<file path="src/rtl/uart_rx_bcd_display.sv">
// UART receiver that frames LSB-first words, converts them to decimal via double-dabble
// and drives DIGITS active-low seven-segment outputs. Define UART_PARITY_EN for even parity.
module uart_rx_bcd_display #(
  parameter int CLKS_PER_BIT = 434,
  parameter int DATA_BITS    = 8,
  parameter int DIGITS       = 3
) (
  input  logic                  iClk,
  input  logic                  iRst,
  input  logic                  iRx,
  output logic [7*DIGITS-1:0]   oS,
  output logic                  oValid,
  output logic                  oBusy,
  output logic                  oFrameErr,
  output logic                  oParityErr
);
  localparam int CNT_W = $clog2(CLKS_PER_BIT);
  localparam int BIT_W = $clog2(DATA_BITS + 1);
  localparam int BCD_W = 4 * DIGITS;
  localparam int DD_W  = BCD_W + DATA_BITS;
  localparam logic [CNT_W-1:0] HALF_LAST = CNT_W'(CLKS_PER_BIT / 2 - 1);
  localparam logic [CNT_W-1:0] FULL_LAST = CNT_W'(CLKS_PER_BIT - 1);
  localparam logic [BIT_W-1:0] BITS_LAST = BIT_W'(DATA_BITS - 1);

  typedef enum logic [2:0] {
    IDLE, START, DATA,
`ifdef UART_PARITY_EN
    PARITY,
`endif
    STOP, CONV
  } state_t;

  state_t state_reg, state_next;
  logic rx_meta, rx_s;
  logic armed_reg, armed_next;
  logic [CNT_W-1:0] cnt_reg, cnt_next;
  logic [BIT_W-1:0] bit_cnt_reg, bit_cnt_next;
  logic [DATA_BITS-1:0] shift_reg, shift_next, bin_reg, bin_next;
  logic [BCD_W-1:0] bcd_reg, bcd_next, bcd_adj;
  logic [DD_W-1:0] dd_shift;
  logic [7*DIGITS-1:0] seg_dec, seg_next;
  logic valid_next, busy_next, frame_err_next;
  logic in_bit, sample, last_bit;

  function automatic logic [6:0] seg_of(input logic [3:0] d);
    case (d)
      4'd0: seg_of = 7'h40;
      4'd1: seg_of = 7'h79;
      4'd2: seg_of = 7'h24;
      4'd3: seg_of = 7'h30;
      4'd4: seg_of = 7'h19;
      4'd5: seg_of = 7'h12;
      4'd6: seg_of = 7'h02;
      4'd7: seg_of = 7'h78;
      4'd8: seg_of = 7'h00;
      4'd9: seg_of = 7'h10;
      default: seg_of = 7'h7F;
    endcase
  endfunction

  // One double-dabble iteration: add 3 to digits >= 5, then shift binary MSB into BCD.
  genvar gi;
  generate
    for (gi = 0; gi < DIGITS; gi++) begin : g_digit
      logic [3:0] d;
      assign d = bcd_reg[4*gi +: 4];
      assign bcd_adj[4*gi +: 4] = (d >= 4'd5) ? d + 4'd3 : d;
      assign seg_dec[7*gi +: 7] = seg_of(dd_shift[DATA_BITS + 4*gi +: 4]);
    end
  endgenerate
  assign dd_shift = {bcd_adj, bin_reg} << 1;

`ifdef UART_PARITY_EN
  logic parity_err_next;
  assign in_bit = (state_reg == DATA) || (state_reg == PARITY) || (state_reg == STOP);
`else
  assign in_bit = (state_reg == DATA) || (state_reg == STOP);
  assign oParityErr = 1'b0;
`endif
  assign sample   = (state_reg == START) ? (cnt_reg == HALF_LAST) : (in_bit && cnt_reg == FULL_LAST);
  assign last_bit = (bit_cnt_reg == BITS_LAST);

  always_ff @(posedge iClk or posedge iRst) begin
    if (iRst) begin
      rx_meta     <= 1'b0;
      rx_s        <= 1'b0;
      armed_reg   <= 1'b0;
      state_reg   <= IDLE;
      cnt_reg     <= '0;
      bit_cnt_reg <= '0;
      shift_reg   <= '0;
      bin_reg     <= '0;
      bcd_reg     <= '0;
      oS          <= {DIGITS{7'h40}};
      oValid      <= 1'b0;
      oBusy       <= 1'b0;
      oFrameErr   <= 1'b0;
`ifdef UART_PARITY_EN
      oParityErr  <= 1'b0;
`endif
    end else begin
      rx_meta     <= iRx;
      rx_s        <= rx_meta;
      armed_reg   <= armed_next;
      state_reg   <= state_next;
      cnt_reg     <= cnt_next;
      bit_cnt_reg <= bit_cnt_next;
      shift_reg   <= shift_next;
      bin_reg     <= bin_next;
      bcd_reg     <= bcd_next;
      oS          <= seg_next;
      oValid      <= valid_next;
      oBusy       <= busy_next;
      oFrameErr   <= frame_err_next;
`ifdef UART_PARITY_EN
      oParityErr  <= parity_err_next;
`endif
    end
  end

  always_comb begin
    state_next = state_reg;
    case (state_reg)
      IDLE:   if (armed_reg && !rx_s) state_next = START;
      START:  if (sample) state_next = rx_s ? IDLE : DATA;
      DATA:   if (sample && last_bit)
`ifdef UART_PARITY_EN
                state_next = PARITY;
      PARITY: if (sample) state_next = (^shift_reg ^ rx_s) ? IDLE : STOP;
`else
                state_next = STOP;
`endif
      STOP:   if (sample) state_next = rx_s ? CONV : IDLE;
      CONV:   if (last_bit) state_next = IDLE;
      default: state_next = IDLE;
    endcase
  end

  always_comb begin
    // A start bit needs the line seen high since the previous sample point.
    armed_next     = rx_s ? 1'b1 : (sample ? 1'b0 : armed_reg);
    cnt_next       = (state_reg == IDLE || state_reg == CONV || sample) ? '0 : cnt_reg + CNT_W'(1);
    bit_cnt_next   = bit_cnt_reg;
    shift_next     = shift_reg;
    bin_next       = bin_reg;
    bcd_next       = bcd_reg;
    seg_next       = oS;
    valid_next     = 1'b0;
    busy_next      = (state_next != IDLE);
    frame_err_next = 1'b0;
`ifdef UART_PARITY_EN
    parity_err_next = 1'b0;
`endif
    case (state_reg)
      IDLE: bit_cnt_next = '0;
      DATA: if (sample) begin
        shift_next   = {rx_s, shift_reg[DATA_BITS-1:1]};
        bit_cnt_next = last_bit ? '0 : bit_cnt_reg + BIT_W'(1);
      end
`ifdef UART_PARITY_EN
      PARITY: if (sample && (^shift_reg ^ rx_s)) parity_err_next = 1'b1;
`endif
      STOP: if (sample) begin
        if (rx_s) begin
          bin_next = shift_reg;
          bcd_next = '0;
        end else begin
          frame_err_next = 1'b1;
        end
      end
      CONV: begin
        {bcd_next, bin_next} = dd_shift;
        bit_cnt_next = last_bit ? '0 : bit_cnt_reg + BIT_W'(1);
        if (last_bit) begin
          seg_next   = seg_dec;
          valid_next = 1'b1;
        end
      end
      default: ;
    endcase
  end
endmodule

</file>
<file path="config.mk">
export PLATFORM = ihp-sg13g2
export DESIGN_NAME = uart_rx_bcd_display
export DESIGN_NICKNAME = d
export VERILOG_FILES = /design/src/rtl/uart_rx_bcd_display.sv
export SDC_FILE = /design/constraint.sdc
export NUM_CORES = 1
export LEC_CHECK = 0
export BUFFER_PORTS_ARGS = -buffer_cell sg13g2_buf_4
export CAP_MARGIN = 20
export CORE_MARGIN = 24
export CORE_UTILIZATION = 50
export CTS_CLUSTER_DIAMETER = 120
export DETAILED_ROUTE_END_ITERATION = 10
export PLACE_DENSITY = 0.69
export SYNTH_ARGS = -nofsm -noshare
export SYNTH_HDL_FRONTEND = slang
export SYNTH_SLANG_ARGS = --single-unit
</file>
<file path="constraint.sdc">
create_clock -name iClk -period 3.3 [get_ports iClk]
set_clock_uncertainty 0.05 [all_clocks]
set_input_delay 0.66 -clock iClk [delete_from_list [all_inputs] [get_ports iClk]]
set_output_delay 0.66 -clock iClk [all_outputs]
set_load 0.02 [all_outputs]
</file>
Yosys cells after proc, flatten, opt, wreduce, memory -nomap -nowiden --
Memory sizes are Yosys's and may differ from the RTL's. A register that Yosys moved wholly into a read port is not among the register bits. Cells that the tools add are included.
Word-level totals: input bits 3, word-level logic and storage cells 78, memory bits (read-only) 336, memories 3, register bits after elaboration 50, output and inout bits 25
Cells by class: multiplexer cells 29, reduce and logical (&&, ||, !) cells 16, eq/ne operators 10, magnitude comparators 3, add/sub/neg operators 5
Memories:
- (no name shown) | words 16, bits a word 7, read ports 1, clocked after memory_dff 1, write ports 0, line 46 | case (d)
- (no name shown) | words 16, bits a word 7, read ports 1, clocked after memory_dff 1, write ports 0, line 46
- (no name shown) | words 16, bits a word 7, read ports 1, clocked after memory_dff 1, write ports 0, line 46
Operators by type and width (number):
- $mux W12 | 2
- $pmux W12 S2 | 1
- $mux W3 | 7
- $mux W4 | 4
- $mux W8 | 2
- $pmux W8 S2 | 1
- $pmux W3 S5 | 1
- $ge A4 B3 Y1 const B | 3
- $pmux W4 S3 | 1
- $add A9 B1 Y9 const B | 1
- $eq A9 B8 Y1 const B | 1
- $eq A9 B9 Y1 const B | 1
- $mux W9 | 1
- $add A4 B2 Y4 const B | 2
- $mux W1 | 8
- $eq A3 B2 Y1 const B | 2
- $ne A2 B2 Y1 const B | 3
- $reduce_and A2 Y1 | 3
- $reduce_bool A3 Y1 | 2
- $add A4 B1 Y4 const B | 1
- $eq A4 B3 Y1 const B | 1
- $reduce_bool A2 Y1 | 2
- $add A3 B2 Y3 const B | 1
- $eq A3 B1 Y1 const B | 1
- other kinds (7) | 11

Depth between registers and ports, before layout --
Gate-level depths: netlist of run 1.
depth in word-level cells 8, mapped depth 10, depth with buffers taken out 6

Worst setup path after synthesis of run 1 --
OpenSTA, ideal clock, no wires.
path type flip-flop to flip-flop, start reg state_reg[1], end reg bcd_reg[11], arrival 1009 ps, data required time 3124 ps, stages on the path, launching flop included 8, setup slack 2115 ps, library setup time 126 ps, buffers on the path 2, period minus slack after synthesis 1185 ps, cells stage by stage dfrbpq_1 buf_8 nor2b_2 nand4_1 a21o_1 buf_4 o21ai_1 o21ai_1
On the way: word-level cells in the longest chain between the ends 6, elaborated cells between the ends (all ways) 12, those cells by class 6 x eq/ne; 2 x mux; 4 x reduce/logical
RTL lines:
- start, declared | line 33 | state_t state_reg, state_next;
- start signal, assigned | line 105 | state_reg <= state_next;
- $eq A3 B2 Y1 (on tied branches) | line 77, 154
- $logic_or A1 B1 Y1 | line 77 | assign in_bit = (state_reg == DATA) || (state_reg == STOP);
- $logic_and A1 B1 Y1 | line 80 | assign sample = (state_reg == START) ? (cnt_reg == HALF_LAST) : (in_bit && cnt_reg == FULL_LAST);
- $mux W1 | line 80
- $ne A2 B2 Y1 (no line)
- $reduce_and A3 Y1 (no line)
- end signal, assigned | line 110 | bcd_reg <= bcd_next;
- end, declared | line 39 | logic [BCD_W-1:0] bcd_reg, bcd_next, bcd_adj;
Parallel ways exist; a longest one is shown, timed or not. A chain may end at the register's enable or synchronous reset.

Worst setup path after layout of run 1 --
start reg state_reg[1], end reg oS[3]
On the way: word-level cells in the longest chain between the ends 2
RTL lines:
- $eq A3 B3 Y1 | line 154 | case (state_reg)
- $reduce_and A2 Y1 (no line)
- end, declared | line 11 | output logic [7*DIGITS-1:0] oS,
Every way passes these cells.

==> flow_summary.json, run 1 <==
{
  "outcome": "finished with violations",
  "violations": "fanout limit",
  "fin_crit_sh": 0.5412,
  "wl_metal2_mm": 6.425,
  "endpoint_kind": "flop",
  "yosysSeqAreaShare": 0.4613,
  "nWellTaps": 0,
  "critical_path_class": "flop to flop",
  "initial_core_util": 0.5257,
  "area_growth_pct": 10.85,
  "fin_crit_ps": 1786,
  "drive_gt1_frac": 0.08423,
  "cts_tree": "built",
  "p_sw_frac": 0.1605,
  "worst_pin_slew_ps": 325.4,
  "yosysWarningCount": 1,
  "drv_fanout": 1,
  "drt-total-wl_mm": 12.44,
  "clk_latency_ps": 330,
  "syn_area_per_cell_um2": 15.20,
  "fill_cells": 773,
  "p_leak_nw": 420.5,
  "postCtsSetupBuffers": 0,
  "dieArea_um2": 29170,
  "p_clk_frac": 0.318,
  "drtPass1Iterations": 4,
  "num_rows": 31,
  "total_power_mw": 1.937,
  "seqPwrFrac": 0.642,
  "grt_pass1_wl_mm": 21.00,
  "die_h_um": 170.8,
  "post-route-util": 0.5828,
  "hold_viol_final": 0,
  "ir_drop_mv": 2.718,
  "rsz0062_at_grt": "false",
  "syn_inst": 496,
  "dr_wl_metal4_um": 287,
  "first_global_vias": 3550,
  "slew_viol_final": 0,
  "vias": 3558,
  "wl_metal3_mm": 5.718,
  "io_pins": 28,
  "fin_nets": 554,
  "worstSetupStartpointType": "flop",
  "gp_congestion": 0.5120,
  "maxCapViolations": 0,
  "diodes": 0,
  "hold_buffers": 0,
  "antenna_found_initial": 0,
  "synth.distinct_cells": 34,
  "ys_ff_latch": 71,
  "max_freq_mhz": 559.9,
  "grt_usage": 0.06170,
  "critPathMaxFanout": 8,
  "grt_max_degree": 17,
  "multi_input_area_um2": 3473,
  "cts_sinks": 71,
  "coreArea_um2": 14340,
  "p_int_mw": 1.626,
  "pwr-share-comb": 0.040,
  "power_density_nw_per_um2": 231.8,
  "avgViaCountPerCell": 6.376,
  "crit_arrival_ps": 1960,
  "drtIter0Drc": 214,
  "drtAntennaViolNets": 0,
  "die_w_um": 170.8,
  "clk_pin_slew_ps": 40,
  "routedWlPerCell_um": 22.29,
  "critical_path_required_ps": 3470,
  "htreeDepth": 4,
  "largest_reg_flops": 21,
  "regArea_um2": 3478,
  "synthesis.area_um2": 7541,
  "hpwl_mm": 9.285,
  "overflow": 0,
  "synth_nets": 499,
  "clock_path_buffers": 2,
  "slew_headroom": 0.8702,
  "hold_path_class": "flop to flop",
  "cts_root_buf": "buf_4",
  "numPortBuffers": 26,
  "ctsResizeCount": 0,
  "fin_setup_tns_ps": 0,
  "setup_violations": 0,
  "p_sw_mw": 0.3109,
  "numCtsBuffers": 17,
  "remaining_drc_errors": 0
}
## layer usage
layer	part of all wire	track usage	up-vias
Metal3	0.46	0.09708	71
Metal5	0.00040	0	-
Metal2	0.52	0.1560	1618
Metal1	-	-	1867
Metal4	0.023	0	2
## stage by stage
stage               instances  hold slack (ps)  area [um2]  setup WS, ps
global placement          532            137.7        7918          1572
global route              558            158.5        8359          1320
finish                    558            148.2        8359          1514
floorplan                 496            133.6        7541          1144
detailed placement        532            141.4        7918          1527
CTS                       558            153.4        8359          1523
## logic make-up (layout without fill, tap and decap cells)
family / Yosys count / after routing / synth area share
buffers and inverters: 78 / 140 / 0.07724
AND/OR/NAND/NOR: 176 / 176 / 0.2072
XOR/XNOR: 17 / 17 / 0.03273
multiplexers: 15 / 15 / 0.03609
other: 1 / 1 / 0.0009625
flip-flops: 71 / 71 / 0.4613
AO/OA/AOI/OAI: 138 / 138 / 0.1845
## power by group through the flow
stage,registers [mW],clock network [mW],logic (mW)
CTS,1.25,0.628,0.0783
detailed placement,1.26,0,0.0780
finish,1.24,0.616,0.0767
global placement,1.26,0,0.0767
global route,1.25,0.668,0.0883
floorplan,1.25,0,0.0668
## cell type report
class                           instances  area share
Clock buffer                           17     0.04689
Clock inverter                          9    0.005861
Tie cell                                1   0.0008682
Multi-Input combinational cell        346      0.4155
Timing Repair Buffer                   82     0.09377
Sequential cell                        71      0.4161
Inverter                               32     0.02105
## cells in the mapped netlist
cell type | number | share of area
a21o_1 | 14 | 0.024
a21oi_1 | 35 | 0.042
a21oi_2 | 1 | 0.0019
a221oi_1 | 11 | 0.021
a22oi_1 | 13 | 0.019
and2_1 | 14 | 0.017
and3_1 | 9 | 0.015
and4_1 | 2 | 0.0039
buf_1 | 29 | 0.028
buf_2 | 11 | 0.013
buf_4 | 5 | 0.0096
buf_8 | 1 | 0.0031
dfrbpq_1 | 71 | 0.46
inv_1 | 31 | 0.022
inv_2 | 1 | 0.00096
mux2_1 | 15 | 0.036
nand2_1 | 33 | 0.032
nand2b_1 | 15 | 0.018
nand3_1 | 14 | 0.017
nand3b_1 | 5 | 0.0084
nand4_1 | 3 | 0.0043
nor2_1 | 40 | 0.039
nor2_2 | 1 | 0.0014
nor2b_1 | 8 | 0.0096
nor2b_2 | 1 | 0.0017
nor3_1 | 16 | 0.019
nor4_1 | 7 | 0.010
o21ai_1 | 64 | 0.077
or2_1 | 5 | 0.0060
or3_1 | 2 | 0.0034
or4_1 | 1 | 0.0019
tielo | 1 | 0.00096
xnor2_1 | 12 | 0.023
xor2_1 | 5 | 0.0096
## cells in the final DEF, fill, tap and decap left out, types with 13 or more instances in the layout
cell | Yosys | final
a21o_1 | 14 | 14
a21oi_1 | 35 | 35
a22oi_1 | 13 | 13
and2_1 | 14 | 14
buf_1 | 29 | 56
buf_4 | 5 | 27
buf_8 | 1 | 16
dfrbpq_1 | 71 | 71
inv_1 | 31 | 40
mux2_1 | 15 | 15
nand2_1 | 33 | 33
nand2b_1 | 15 | 15
nand3_1 | 14 | 14
nor2_1 | 40 | 40
nor3_1 | 16 | 16
o21ai_1 | 64 | 64
## worst max-delay path: stages (launching register included)
cell,delay (ps)
dfrbpq_1,230
or2_1,170
nor2_1,240
nand2_1,280
buf_1,180
buf_1,160
buf_1,160
a221oi_1,110
a21o_1,100
## path summary, 6_finish.rpt
kind                       slack [ps]            to  cells past startpoint    startpoint
min in group asynchronous         550  state_reg[2]                      2          iRst
min                               150          rx_s                      0       rx_meta
max reg2reg                      1510         oS[3]                      8  state_reg[1]
max                              1510         oS[3]                      8  state_reg[1]
max in group asynchronous        1910  shift_reg[1]                      5          iRst
min reg2reg                       150          rx_s                      0       rx_meta
(Power assumes the default switching activity.)
==> inputs of run 2 (changes only) <==
==> constraint.sdc (replaced) <==
create_clock -name iClk -period 1.7 [get_ports iClk]
set_clock_uncertainty 0.05 [all_clocks]
set_input_delay 0.34 -clock iClk [delete_from_list [all_inputs] [get_ports iClk]]
set_output_delay 0.34 -clock iClk [all_outputs]
set_load 0.02 [all_outputs]
==> flow_summary.json, run 2 (synthesis gave the netlist of run 1 again) <==
{
  "fill_cells": 780,
  "cts_root_buf": "buf_4",
  "cts_sinks": 71,
  "nWellTaps": 0,
  "ir_drop_mv": 4.936,
  "drt-total-wl_mm": 12.85,
  "critical_path_required_ps": 1860,
  "p_sw_mw": 0.6091,
  "overflow": 0,
  "dr_wl_metal4_um": 403,
  "num_rows": 31,
  "fin_crit_ps": 1423,
  "worst_pin_slew_ps": 313.0,
  "final_cell_mix": "71 x dfrbpq_1, 64 x o21ai_1, 58 x buf_1",
  "final_common_cell": "dfrbpq_1",
  "crit_chain": "nor2b_2 -> nand4_1 -> a21o_1 -> o21ai_1 -> o21ai_1",
  "initial_core_util": 0.5257,
  "max_freq_mhz": 702.7,
  "postCtsSetupBuffers": 0,
  "fin_nets": 558,
  "power_density_nw_per_um2": 448.9,
  "gp_congestion": 0.5140,
  "crit_family": "compound AO/OA/AOI/OAI gates",
  "p_int_mw": 3.158,
  "critPathMaxStageDelay_ps": 300,
  "area_growth_pct": 11.31,
  "avgViaCountPerCell": 6.384,
  "die_w_um": 170.8,
  "routedWlPerCell_um": 22.86,
  "crit_path_top_delay_cell": "o21ai_1",
  "seqPwrFrac": 0.640,
  "slew_viol_final": 0,
  "pwr-share-comb": 0.042,
  "diodes": 0,
  "grt_max_degree": 17,
  "largest_reg_flops": 21,
  "fin_crit_sh": 0.8371,
  "post-place-cells": 536,
  "dieArea_um2": 29170,
  "p_sw_frac": 0.1617,
  "hold_path_class": "primary input to flop",
  "antenna_found_initial": 0,
  "rsz0062_at_grt": "false",
  "multi_input_area_um2": 3473,
  "grt_usage": 0.06344,
  "vias": 3588,
  "remaining_drc_errors": 0,
  "finalNonFillerCells": 562,
  "clk_pin_slew_ps": 30,
  "clock_path_buffers": 2,
  "endpoint_kind": "flop",
  "die_h_um": 170.8,
  "crit_path_frequent_cell": "o21ai_1",
  "wl_metal2_mm": 6.774,
  "hold_viol_final": 0,
  "coreArea_um2": 14340,
  "numCtsBuffers": 17,
  "fin_setup_tns_ps": 0,
  "numPortBuffers": 26,
  "worstSetupStartpointType": "flop",
  "violations": "fanout limit",
  "setup_violations": 0,
  "htreeDepth": 4,
  "hold_buffers": 0,
  "crit_arrival_ps": 1580,
  "maxCapViolations": 0,
  "drtPass1Iterations": 4,
  "grt_pass1_wl_mm": 21.65,
  "p_leak_nw": 416.4,
  "hpwl_mm": 9.626,
  "wl_metal3_mm": 5.672,
  "drtAntennaViolNets": 0,
  "critPathMaxFanout": 7,
  "first_global_vias": 3659,
  "p_clk_frac": 0.318,
  "cts_tree": "built",
  "regArea_um2": 3478,
  "clk_latency_ps": 340,
  "outcome": "finished with violations",
  "critical_path_class": "flop to flop",
  "drtIter0Drc": 225,
  "io_pins": 28,
  "ctsResizeCount": 0,
  "drv_fanout": 1,
  "drive_gt1_frac": 0.08897,
  "slew_headroom": 0.8752,
  "worst_hold_slack_ps": 48.46,
  "cp.buffers_inverters": 0
}
## run 2: worst reg2reg max path, stage delays in order, from the launching register on
cell      delay, ps
dfrbpq_1        250
nor2b_2         150
nand4_1         200
a21o_1          240
o21ai_1         300
o21ai_1         120
## run 2: power groups by stage
stage	Clock (mW)	Combinational [mW]	Sequential, mW
floorplan	0	0.130	2.42
global route	1.30	0.178	2.42
CTS	1.23	0.159	2.41
detailed placement	0	0.157	2.44
finish	1.20	0.157	2.41
global placement	0	0.151	2.43
## run 2: path summary, 6_finish.rpt
check	startpoint	endpoint	slack (ps)	depth (start not counted)
min in group asynchronous	iRst	oS[7]	230	2
worst max register to register	state_reg[1]	bcd_reg[11]	280	5
worst min-delay path	iRx	rx_meta	50	1
worst min register to register	rx_meta	rx_s	160	0
max in group asynchronous	iRst	bcd_reg[7]	920	4
worst max-delay path	state_reg[1]	bcd_reg[11]	280	5
## run 2: per-layer routing
| layer | up-vias | share of wire | global-route usage |
|---|---|---|---|
| Metal1 | 1883 | - | - |
| Metal2 | 1626 | 0.53 | 0.1596 |
| Metal3 | 79 | 0.44 | 0.1005 |
| Metal4 | 0 | 0.031 | 0 |
| Metal5 | - | 0 | 0 |
## run 2: area by class of cell
cell class,instances,area share
sequential,71,0.4144
multi-input combinational,346,0.4137
timing repair buffer,86,0.09728
clock buffer,17,0.04669
inverter,32,0.02118
clock inverter,9,0.005837
tie,1,0.0008647
## run 2: through the flow
stage / utilization / power [mW] / instance area (um2) / setup slack (ps)
after floorplan: - / 2.548 / 7542 / 486.0
after global placement: 0.5545 / 2.583 / 7953 / 335.6
after detailed placement: 0.5545 / 2.593 / 7953 / 277.7
after CTS: 0.5852 / 3.799 / 8393 / 272.5
after global routing: 0.5852 / 3.905 / 8393 / 166.7
final: 0.5852 / 3.768 / 8393 / 276.9
==> inputs of run 3 (changes only) <==
--- a/config.mk
+++ b/config.mk
@@ -11,7 +11,7 @@
 export CORE_UTILIZATION = 50
 export CTS_CLUSTER_DIAMETER = 120
 export DETAILED_ROUTE_END_ITERATION = 10
-export PLACE_DENSITY = 0.69
+export PLACE_DENSITY = 0.72
 export SYNTH_ARGS = -nofsm -noshare
 export SYNTH_HDL_FRONTEND = slang
 export SYNTH_SLANG_ARGS = --single-unit
==> constraint.sdc (replaced) <==
create_clock -name iClk -period 1.3 [get_ports iClk]
set_clock_uncertainty 0.05 [all_clocks]
set_input_delay 0.26 -clock iClk [delete_from_list [all_inputs] [get_ports iClk]]
set_output_delay 0.26 -clock iClk [all_outputs]
set_load 0.02 [all_outputs]
==> flow_summary.json, run 3 (synthesis gave the netlist of run 1 again) <==
{
  "pre_cts_ws_ps": -15.06,
  "max_freq_mhz": 783.1,
  "coreArea_um2": 14340,
  "crit_arrival_ps": 1440,
  "final_common_cell": "buf_1",
  "reg2reg_depth": 8,
  "cts_root_buf": "buf_4",
  "r2r_setup_slack_ps": 20,
  "diodes": 0,
  "post-route-util": 0.6130,
  "hpwl_mm": 9.702,
  "r2r-end": "oBusy",
  "outcome": "finished with violations",
  "grt_max_degree": 17,
  "num_rows": 31,
  "hold_path_class": "flop to flop",
  "numCtsBuffers": 17,
  "fin_nets": 592,
  "violations": "fanout limit",
  "dieArea_um2": 29170,
  "grt_usage": 0.06327,
  "drtPass1Iterations": 4,
  "place_area_um2": 8147,
  "design_area_um2": 8793,
  "endpoint_kind": "flop",
  "drv_fanout": 1,
  "gp_congestion": 0.5117,
  "fin_crit_ps": 1277,
  "total_power_mw": 4.931,
  "nWellTaps": 0,
  "initial_core_util": 0.5257,
  "critical_path_class": "flop to flop",
  "clock_path_buffers": 2,
  "first_global_vias": 3661,
  "maxCapViolations": 0,
  "setup_violations": 0,
  "die_w_um": 170.8,
  "drive_gt1_frac": 0.1326,
  "antenna_found_initial": 0,
  "fin_crit_sh": 0.9823,
  "post-place-cells": 556,
  "timing.final.ws_setup_ps": 23.03,
  "die_h_um": 170.8,
  "worstSetupStartpointType": "flop",
  "rsz0062_at_grt": "true",
  "hold_viol_final": 0,
  "crit_start": "state_reg[1]",
  "p_leak_nw": 396.3,
  "slew_viol_final": 0,
  "htreeDepth": 4,
  "overflow": 0,
  "remaining_drc_errors": 0,
  "crit_path_end": "oBusy",
  "area_growth_pct": 16.60,
  "avgViaCountPerCell": 6.262,
  "routedWlPerCell_um": 21.80,
  "finalNonFillerCells": 596,
  "cts_sinks": 71,
  "ir_drop_mv": 9.839,
  "cts_tree": "built",
  "largest_reg_flops": 21,
  "slew_headroom": 0.9013,
  "fill_cells": 762,
  "drtAntennaViolNets": 0,
  "worst_pin_slew_ps": 247.6,
  "critPathMaxFanout": 6,
  "final_cell_mix": "71 x buf_1, 68 x dfrbpq_1, 64 x o21ai_1",
  "r2r-start": "state_reg[1]",
  "vias": 3732,
  "clk_latency_ps": 340,
  "numPortBuffers": 26,
  "drt-total-wl_mm": 12.99,
  "power_density_nw_per_um2": 560.8,
  "critical_path_required_ps": 1460,
  "io_pins": 28,
  "clk_pin_slew_ps": 30,
  "drtIter0Drc": 233,
  "grt_pass1_wl_mm": 21.66
}
[run 3: cell type report]
class	instances	area [um2]	area share
tie	1	7.258	0.0008254
inverter	32	177.8	0.02022
clock buffer	17	391.9	0.04457
timing repair buffer	120	1183	0.1345
clock inverter	9	48.99	0.005572
multi-input combinational	346	3500	0.3981
sequential	71	3484	0.3962
[run 3: where the power goes]
group / internal (mW) / switching [mW] / total, mW
clock network: 0.948 / 0.599 / 1.55
logic: 0.114 / 0.105 / 0.219
registers: 3.09 / 0.0766 / 3.17
[run 3: routing by layer]
metal / wire, um / global-route usage / vias up
Metal2: 7102 / 0.1641 / 1678
Metal3: 5534 / 0.09636 / 102
Metal4: 357 / 0 / 0
Metal1: - / - / 1952
Metal5: 0 / 0 / -
[run 3: worst max-delay path, stage by stage, from the launching register on]
cell	delay, ps
dfrbpq_2	210
nor2b_2	120
nand4_1	180
buf_1	120
a21oi_2	110
buf_8	110
buf_1	70
nand4_1	110
nand3b_1	80
[run 3: how the worst min path moves through the flow]
stage	startpoint	end	slack (ps)	depth (start not counted)
floorplan	rx_meta	rx_s	130	0
finish	rx_meta	rx_s	140	0
detailed placement	rx_meta	rx_s	140	0
CTS	iRst	bit_cnt_reg[0]	140	2
global placement	rx_meta	rx_s	140	0
global route	iRst	bit_cnt_reg[0]	120	2
[run 3: timing repair]
item	CTS	global route
endpoints found under the hold margin	1	0
setup buffers	3	10
resized for setup	2	19
pin swaps	1	9
hold buffers	1	0
setup endpoints to repair	14	51
[run 3: stage by stage]
stage / setup TNS, ps / hold WS [ps]
after floorplan: 0 / 133.6
after global placement: 0 / 135.6
after detailed placement: -27.08 / 136.0
after CTS: 0 / 143.0
after global routing: -232.2 / 119.7
final: 0 / 143.6
